$ cat src/rtl/demux8_dist.sv
// demux8_dist: one DATA_W-bit valid/ready stream scattered to eight one-entry lane registers.
// The lane comes from an explicit select (clamped to 7) or from an internal round-robin pointer.
module demux8_dist #(
    parameter int DATA_W = 64
) (
    input  logic                clk,
    input  logic                rst,
    input  logic                in_valid,
    output logic                in_ready,
    input  logic [DATA_W-1:0]   in_data,
    input  logic [3:0]          in_sel,
    input  logic                mode,
    input  logic                rr_clear,
    output logic [7:0]          out_valid,
    input  logic [7:0]          out_ready,
    output logic [8*DATA_W-1:0] out_data,
    output logic [2:0]          rr_ptr,
    output logic [15:0]         word_cnt
);
    localparam int LANES = 8;

    logic [LANES-1:0]  valid_q, valid_d;
    logic [DATA_W-1:0] data_q [LANES];
    logic [2:0]        rr_q, rr_d;
    logic [15:0]       cnt_q, cnt_d;
    logic [2:0]        tgt;
    logic              accept;

    // Selects 8..15 all map to lane 7.
    assign tgt      = mode ? rr_q : (in_sel[3] ? 3'd7 : in_sel[2:0]);
    assign in_ready = !rst && (!valid_q[tgt] || out_ready[tgt]);
    assign accept   = in_valid && in_ready;

    always_comb begin
        // NOTE: every signal gets a default before any condition, so no latch is inferred.
        valid_d = valid_q & ~out_ready;
        rr_d    = rr_q;
        cnt_d   = cnt_q;
        if (accept) begin
            valid_d[tgt] = 1'b1;
            cnt_d        = cnt_q + 16'd1;
            if (mode) begin
                rr_d = rr_q + 3'd1;
            end
        end
        if (rr_clear) begin
            rr_d = '0;
        end
    end

    always_ff @(posedge clk or posedge rst) begin
        if (rst) begin
            valid_q <= '0;
            rr_q    <= '0;
            cnt_q   <= '0;
            // NOTE: lane data is reset too, since out_data must read zero after reset.
            for (int k = 0; k < LANES; k++) begin
                data_q[k] <= '0;
            end
        end else begin
            // NOTE: non-blocking assignments so all registers update from pre-edge values.
            valid_q <= valid_d;
            rr_q    <= rr_d;
            cnt_q   <= cnt_d;
            if (accept) begin
                data_q[tgt] <= in_data;
            end
        end
    end

    for (genvar k = 0; k < LANES; k++) begin : g_lane
        assign out_data[DATA_W*k +: DATA_W] = data_q[k];
    end

    assign out_valid = valid_q;
    assign rr_ptr    = rr_q;
    assign word_cnt  = cnt_q;
endmodule

$ cat config.mk
export PLATFORM = ihp-sg13g2
export DESIGN_NAME = demux8_dist
export DESIGN_NICKNAME = d
export VERILOG_FILES = /design/src/rtl/demux8_dist.sv
export SDC_FILE = /design/constraint.sdc
export NUM_CORES = 1
export LEC_CHECK = 0
export BUFFER_PORTS_ARGS = -buffer_cell sg13g2_buf_2
export CAP_MARGIN = 20
export CORE_ASPECT_RATIO = 1.1
export CORE_UTILIZATION = 50
export CTS_BUF_LIST = sg13g2_buf_4 sg13g2_buf_8
export DETAILED_ROUTE_END_ITERATION = 12
export GPL_ROUTABILITY_DRIVEN = 0
export PLACE_DENSITY = 0.78
export SKIP_CTS_REPAIR_TIMING = 1
export SYNTH_ARGS = -nofsm -noshare
export SYNTH_HDL_FRONTEND = slang
export SYNTH_SLANG_ARGS = --single-unit
$ cat constraint.sdc
create_clock -name clk -period 13.9 [get_ports clk]
set_input_delay 0.695 -clock clk [delete_from_list [all_inputs] [get_ports clk]]
set_output_delay 0.695 -clock clk [all_outputs]
set_load 0.005 [all_outputs]
# After elaboration in Yosys (flattened, before gate mapping)
# Index checks and enable logic that the tools add are counted.
[op_classes]
muxes = 15
reduce_logical = 10
order_cmp = 4
addsub = 2
bitwise_logic = 4
[ops]
columns = ["operator", "n"]
rows = [
  ["512-bit bitwise mux", 1],
  ["64-bit demux with 3-bit select", 1],
  ["64-bit 2-to-1 mux", 1],
  ["16-bit by 1-bit adder with 16-bit output (second input constant)", 1],
  ["3-bit 2-to-1 mux", 5],
  ["8-bit bitwise AND", 1],
  ["8-bit 2-to-1 mux", 1],
  ["8-bit NOT", 1],
  ["8-bit bitwise OR", 1],
  ["1-bit binary-select mux with 3-bit select", 2],
  ["4-bit >= comparator (second input constant)", 1],
  ["1-bit logical AND", 4],
  ["3-bit by 4-bit < comparator with 1-bit output (second input constant)", 1],
  ["4-bit by 1-bit < comparator with 1-bit output (second input constant)", 1],
  ["3-bit NOT with 4-bit output", 1],
  ["2-bit nonzero test", 2],
  ["3-bit by 1-bit adder with 3-bit output (second input constant)", 1],
  ["1-bit demux with 3-bit select", 1],
  ["3-bit by 1-bit >= comparator with 1-bit output (second input constant)", 1],
  ["1-bit 2-to-1 mux", 3],
  ["1-bit zero test", 2],
  ["2-bit AND reduction", 1],
  ["1-bit logical OR", 1],
]
[totals]
output_inout_bits = 540
ff_bits = 539

# Logic depth before layout (Yosys ltp)
# Gate-level depths: netlist of the first run.
[logic_depth]
ltp_word = 10
mapped_depth = 13

# Worst setup path after synthesis of the first run
# OpenSTA, ideal clock, no wires.
[synth_path]
path_type = "input to register"
start = "in rst"
end = "reg data_q, in the netlist out_data[392]"
n_path_buf = 3
setup_time_ns = 0.118
stages = 8
slack_ns = 3.995
t_arrival_ns = 9.787
path_cell_list = "inv_1 -> nand2_1 -> a21oi_1 -> nand3_1 -> buf_2 -> buf_8 -> buf_8 -> mux2_1"
[synth_between]
elab_chain_len = 3
[synth_rtl]
columns = ["element", "line", "source"]
rows = [
  ["from (decl)", "7", "input logic rst,"],
  ["1-bit zero test (no line)", "-", ""],
  ["1-bit logical AND", "31", "assign in_ready = !rst && (!valid_q[tgt] || out_ready[tgt]);"],
  ["1-bit logical AND", "32", "assign accept = in_valid && in_ready;"],
  ["to (signal, indexed assignment)", "66", "data_q[tgt] <= in_data;"],
  ["to (decl)", "23", "logic [DATA_W-1:0] data_q [LANES];"],
]
# No other way between the ends.
# A chain may end at the register's enable or synchronous reset.

# Worst setup path after layout of the first run
[layout_path]
start = "in mode"
end = "reg data_q, in the netlist out_data[293]"
[layout_between]
elab_chain_len = 7
word_cells_on_any_way = 16
classes_between = "order compare: 2; mux: 8; bitwise: 1; reduce/logical: 5"
[layout_rtl]
columns = ["element", "line", "source"]
rows = [
  ["from (decl)", "12", "input logic mode,"],
  ["3-bit 2-to-1 mux (*)", "30", "assign tgt = mode ? rr_q : (in_sel[3] ? 3'd7 : in_sel[2:0]);"],
  ["3-bit NOT with 4-bit output (not written as such) or 1-bit binary-select mux with 3-bit select (tied branches)", "66, 31", ""],
  ["4-bit >= comparator (not written as such), or another cell as far along", "66", ""],
  ["1-bit logical AND (not written as such) or 1-bit zero test (tied branches)", "66, 31", ""],
  ["64-bit 2-to-1 mux (not written as such) or 1-bit logical OR (tied branches)", "66, 31", ""],
  ["64-bit demux with 3-bit select or 1-bit logical AND (tied branches)", "66, 31", ""],
  ["512-bit bitwise mux or 1-bit logical AND (tied branches)", "66, 32", ""],
]
# Mark *: on every way between the ends. The rest lies on a longest branch, timed or not. The select of a mux whose other input is x is not followed.

==> results.toml, run 1 <==
[drt]
num_vias = 13600
wl_per_cell_um = 42.9
via_per_inst = 6.50
drc = 0
drt-pass1-iter-count = 5
antenna_left = 0
drtIter0Drc = 674
routed_wl_um = 89800

[final_layout]
multi_input_area_mm2 = 0.0107
area_delta_synth_final_pct = 16.8
diodes = 0
fill_cells = 3624
fin_cells = 2096
ff_latch_area_mm2 = 0.0264
layout-drive-gt1-share_pct = 34.5
nets = 2165

[critical_path]
arrival_ns = 3.84
cp.required_ns = 14.13
crit_path_start_kind = "primary input"
end_kind = "register"
critPathKind = "in -> reg"
reg2reg_setup_slack_ns = 10.77
cp_max_fo = 8

[sta]
timing.final.crit_period_ns = 3.61
skew_ns = 0.0121
fin_crit_sh_pct = 25.9
drv_fanout = 1
max_freq_mhz = 277
drv_slew = 0
slew_headroom_pct = 58.5
fin_hold_ws_ns = 0.296
final_hold_viol_count = 0
finalSetupTns_ns = 0
rsz0062_at_grt = "no"
setup-violations-final = 0
tightestPinTransition_ns = 1.04

[placed_design]
dp_hpwl_um = 71700
io_buffers = 620
numPlacedInstances = 1997

[yosys]
syn_inst = 1338
synthTopCellsByArea = "dfrbpq_1 66%, mux2_1 24%, buf_16 3.4%"
ys_seq_area_share_pct = 66.4
netlist_area_mm2 = 0.0398
syn-mean-instance-area_um2 = 29.7
yosysTopAreaCellShare_pct = 66.4
syn_nets = 1419
synth_top_area_cell = "dfrbpq_1"
ys.warnings.count = 1
ys_types = 32
ys_seq_elements = 539

[grt]
globalRoutemetal3Util_pct = 18.5
grt_start_max_net_pins = 17
grt_first_pass_wirelength_um = 129000
antenna_found_initial = 0
metal2_usage_pct = 27.5
grt_overflow_total = 0
grt.busiest_layer = "Metal2"
grt_use_total_pct = 11.3
grt_pass1_vias = 14800
grtUsagemetal4_pct = 0.318

[floorplan]
dieArea_mm2 = 0.101
num_rows = 77
coreArea_mm2 = 0.0781
boundaryPins = 621
nWellTaps = 0
start_util_pct = 50.9
die_y_um = 331
die_width_um = 304

[status]
status = "finished with violations"
violations = "fanout limit"

[power_and_ir_drop]
leakage_nw = 2370
ir_worst_vdd_v = 0.000802
p_per_area_mw_per_mm2 = 94.1

[clocking]
clock-sinks = 539
numCtsBuffers = 85
cts_tree = "done"
ctsHtreeMaxLevel = 4
clockBufferDepth = 3
clkTransAtPathRegs_ns = 0.03
clk_latency_ns = 0.35
cts_root_buffer = "buf_8"

[run]
maxCapViolations = 0

[min_path]
hp-class = "reg -> reg"
[final cells by class]
type	instances	share of cell area, %
Inverter	13	0.152
Clock buffer	98	4.97
Sequential cell	539	56.8
Timing Repair Buffer	801	14.9
Multi-Input combinational cell	644	23.1
Clock inverter	1	0.0156
[placed cells by master (no fill, tap or decap), types with 2 or more instances in the layout]
master    synthesis  final
nand2b_1          5      5
buf_2             6    620
nor2_1            5      5
nand3b_1          2      2
and2_1            3      3
nor2b_1           7      7
o21ai_1          16     16
and3_1            6      6
or2_1             3      3
a22oi_1           3      3
xnor2_1          16     16
buf_1            71    181
nand2_1           4      4
or3_1             3      3
nand3_1          16     16
and4_1            3      3
a21oi_1           7      7
dfrbpq_1        539    539
mux2_1          518    518
inv_1            13     13
buf_8            14     98
nand4_1          14     14
a21o_1            6      6
[metal layers]
layer | wire length (um) | share of wire, %
Metal4 | 2260 | 2.5
Metal3 | 41000 | 46
Metal2 | 46600 | 52
Metal5 | 39 | 0.043
[per-stage QoR]
step	setup slack (ns)	total power, W	instance area [um2]	utilization [%]
3_5_place_dp	9.96	0.00349	44200	56.5
2_1_floorplan	3.93	0.00311	39800	-
3_3_place_gp	10.14	0.00347	44200	56.5
6_report	10.29	0.00437	46500	59.5
4_1_cts	10.36	0.00438	46500	59.5
5_1_grt	10.12	0.00451	46500	59.5
[cell usage after synthesis]
cell type,n
o21ai_1,16
nand2b_2,1
buf_16,30
buf_2,6
a21o_1,6
nand2_1,4
nand4_1,14
buf_4,21
a21oi_1,7
nand2b_1,5
nand3b_1,2
a22oi_1,3
dfrbpq_1,539
nor2b_2,1
and4_1,3
xnor2_1,16
nor2_2,1
buf_8,14
buf_1,71
mux2_1,518
and3_1,6
nand3_1,16
nor2_1,5
or3_1,3
or2_1,3
nor3_2,1
nor3_1,1
nor4_1,1
nor2b_1,7
and2_1,3
nand2_2,1
inv_1,13
[cell families (layout without fill, tap and decap cells)]
kind of cell	count (synthesis)	count (layout)	synth area share, %
and+or+nand+nor	78	78	2.00
muxes	518	518	23.6
AOI/OAI and AO/OA	32	32	0.798
buffers and inverters	155	913	6.63
DFF	539	539	66.4
xor gates and xnor gates	16	16	0.584
[power by group]
group,internal [W],switching (W)
Combinational,0.000395,0.000261
Sequential,0.00263,0.000179
Clock,0.000518,0.000386
[critical path: stages]
cell and delay [ns]:
buf_2 0.06, buf_1 0.14, buf_1 0.16, buf_1 0.17, nor2b_1 0.12, a21o_1 0.17
a21o_1 0.12, o21ai_1 0.33, nand4_1 0.54, buf_1 0.26, buf_1 0.24, buf_1 0.24
buf_1 0.22, buf_1 0.21, mux2_1 0.17
[state kept, by name, summed over array words and instances, names as in the netlist]
signal,cells
word_cnt,16
out_data,512
out_valid,8
rr_ptr,3
[final timing paths]
kind	from	end	depth (start not counted)
min in group asynchronous	rst	out_valid[6]$_DFF_PP0_	3
hold reg to reg	word_cnt[14]$_DFFE_PP0P_	word_cnt[14]$_DFFE_PP0P_	1
hold / removal	word_cnt[14]$_DFFE_PP0P_	word_cnt[14]$_DFFE_PP0P_	1
setup reg to reg	rr_ptr[2]$_DFFE_PP0P_	out_data[293]$_DFFE_PP0P_	12
max in group asynchronous	rst	out_data[336]$_DFFE_PP0P_	10
setup / recovery	mode	out_data[293]$_DFFE_PP0P_	15
Power figures use the tool's default switching activity.
==> run 2: changes to the inputs <==
- CORE_UTILIZATION: 50 -> 49
- PLACE_DENSITY: 0.78 -> 0.8
- clock period: 13.9 -> 3.3 ns (I/O delays scaled with it)
==> results.toml, run 2 (synthesized netlist as in run 1, its figures left out) <==
[critical_path]
arrival_ns = 2.87
end_kind = "register"
crit_path_start_kind = "register"
cp_max_fo = 8
reg2regPathDepth = 11
worstReg2RegEnd = "out_data[180]$_DFFE_PP0P_"
startpoint = "rr_ptr[2]$_DFFE_PP0P_"
critPathKind = "reg -> reg"
reg2reg_setup_slack_ns = 0.66
r2r_start = "rr_ptr[2]$_DFFE_PP0P_"
cp.required_ns = 3.53
cp-endpoint = "out_data[180]$_DFFE_PP0P_"

[sta]
setup_ws_ns = 0.663
final_hold_viol_count = 0
finalSetupTns_ns = 0
skew_ns = 0.0162
max_freq_mhz = 379
drv_fanout = 1
setup-violations-final = 0
tightestPinTransition_ns = 0.630
fin_crit_sh_pct = 79.9
timing.final.crit_period_ns = 2.64
slew_headroom_pct = 74.9
drv_slew = 0
rsz0062_at_grt = "no"

[grt]
grt_start_max_net_pins = 17
antenna_found_initial = 0
grt_first_pass_wirelength_um = 132000
grt_pass1_vias = 14900
grt_overflow_total = 0
grt_use_total_pct = 11.4

[clocking]
clk_latency_ns = 0.37
clockBufferDepth = 3
ctsHtreeMaxLevel = 4
clkTransAtPathRegs_ns = 0.03
clock-sinks = 539
numCtsBuffers = 85
cts_tree = "done"
cts_root_buffer = "buf_8"

[drt]
num_vias = 13800
antenna_left = 0
wl_metal3_um = 41900
wl_metal2_um = 48000
wl_per_cell_um = 43.4
drtIter0Drc = 786
drt-pass1-iter-count = 4
drc = 0
routed_wl_um = 92200
via_per_inst = 6.50
wl_metal4_um = 2160

[power_and_ir_drop]
ir_worst_vdd_v = 0.00684
leakage_nw = 2470
p_per_area_mw_per_mm2 = 393
finalPower_w = 0.0184

[final_layout]
diodes = 0
area_delta_synth_final_pct = 17.8
final_common_cell = "buf_2"
nets = 2192
layout-drive-gt1-share_pct = 34.9
fin_cells = 2122
largest_reg_flops = 512
final_cell_mix = "627 x buf_2, 539 x dfrbpq_1, 518 x mux2_1"

[placed_design]
dp_hpwl_um = 72400
pre_cts_ws_ns = 0.529
io_buffers = 620
numPlacedInstances = 2011

[min_path]
hp-class = "in -> reg"

[floorplan]
num_rows = 78
coreArea_mm2 = 0.0800
start_util_pct = 49.8
die_width_um = 307
dieArea_mm2 = 0.102
nWellTaps = 0
die_y_um = 334
boundaryPins = 621

[run]
maxCapViolations = 0

[status]
status = "finished with violations"
violations = "fanout limit"
## run 2: how the worst min path moves through the flow
stage               slack [ns]  cells after the start                     start                   endpoint
floorplan                 0.24                      1              out_ready[0]     out_valid[0]$_DFF_PP0_
global placement          0.27                      1  word_cnt[15]$_DFFE_PP0P_   word_cnt[15]$_DFFE_PP0P_
global route             0.003                      2                in_data[2]  out_data[450]$_DFFE_PP0P_
finish                    0.06                      2                in_data[5]  out_data[389]$_DFFE_PP0P_
detailed placement        0.28                      1  word_cnt[15]$_DFFE_PP0P_   word_cnt[15]$_DFFE_PP0P_
CTS                      -0.08                      2              out_ready[2]     out_valid[2]$_DFF_PP0_
## run 2: power by group
group | internal (W) | total (W) | switching, W
sequential | 0.0111 | 0.0119 | 0.000775
combinational | 0.00167 | 0.00278 | 0.00111
clock | 0.00216 | 0.00379 | 0.00163
total | 0.0149 | 0.0184 | 0.00351
## run 2: critical path, cell delays in order, from the launching register on
cell,delay [ns]
dfrbpq_1,0.27
nand2b_2,0.20
nand2_2,0.07
mux2_1,0.17
a21o_1,0.13
o21ai_1,0.17
buf_1,0.21
nand4_1,0.57
buf_4,0.25
buf_8,0.09
buf_1,0.19
mux2_1,0.19
## run 2: area by class of cell
| cell class | instances | area (um2) |
|---|---|---|
| fill | 3718 | 33100 |
| sequential | 539 | 26400 |
| multi-input combinational | 644 | 10700 |
| timing repair buffer | 828 | 7360 |
| clock buffer | 97 | 2290 |
| inverter | 13 | 76.2 |
| clock inverter | 1 | 10.9 |
## run 2: through the flow
step	util [%]	cell area (um2)	hold WS (ns)
2_1_floorplan	-	39800	0.239
3_3_place_gp	55.5	44400	0.273
3_5_place_dp	55.5	44400	0.276
4_1_cts	58.4	46700	-0.0817
5_1_grt	58.6	46900	0.00306
6_report	58.6	46900	0.0604
## run 2: layer usage
metal,up-vias,part of all wire (%),global-route usage (%)
Metal2,6856,52,27.5
Metal1,6669,-,-
Metal3,260,45,18.5
Metal4,4,2.3,0.235
Metal5,-,0.035,0
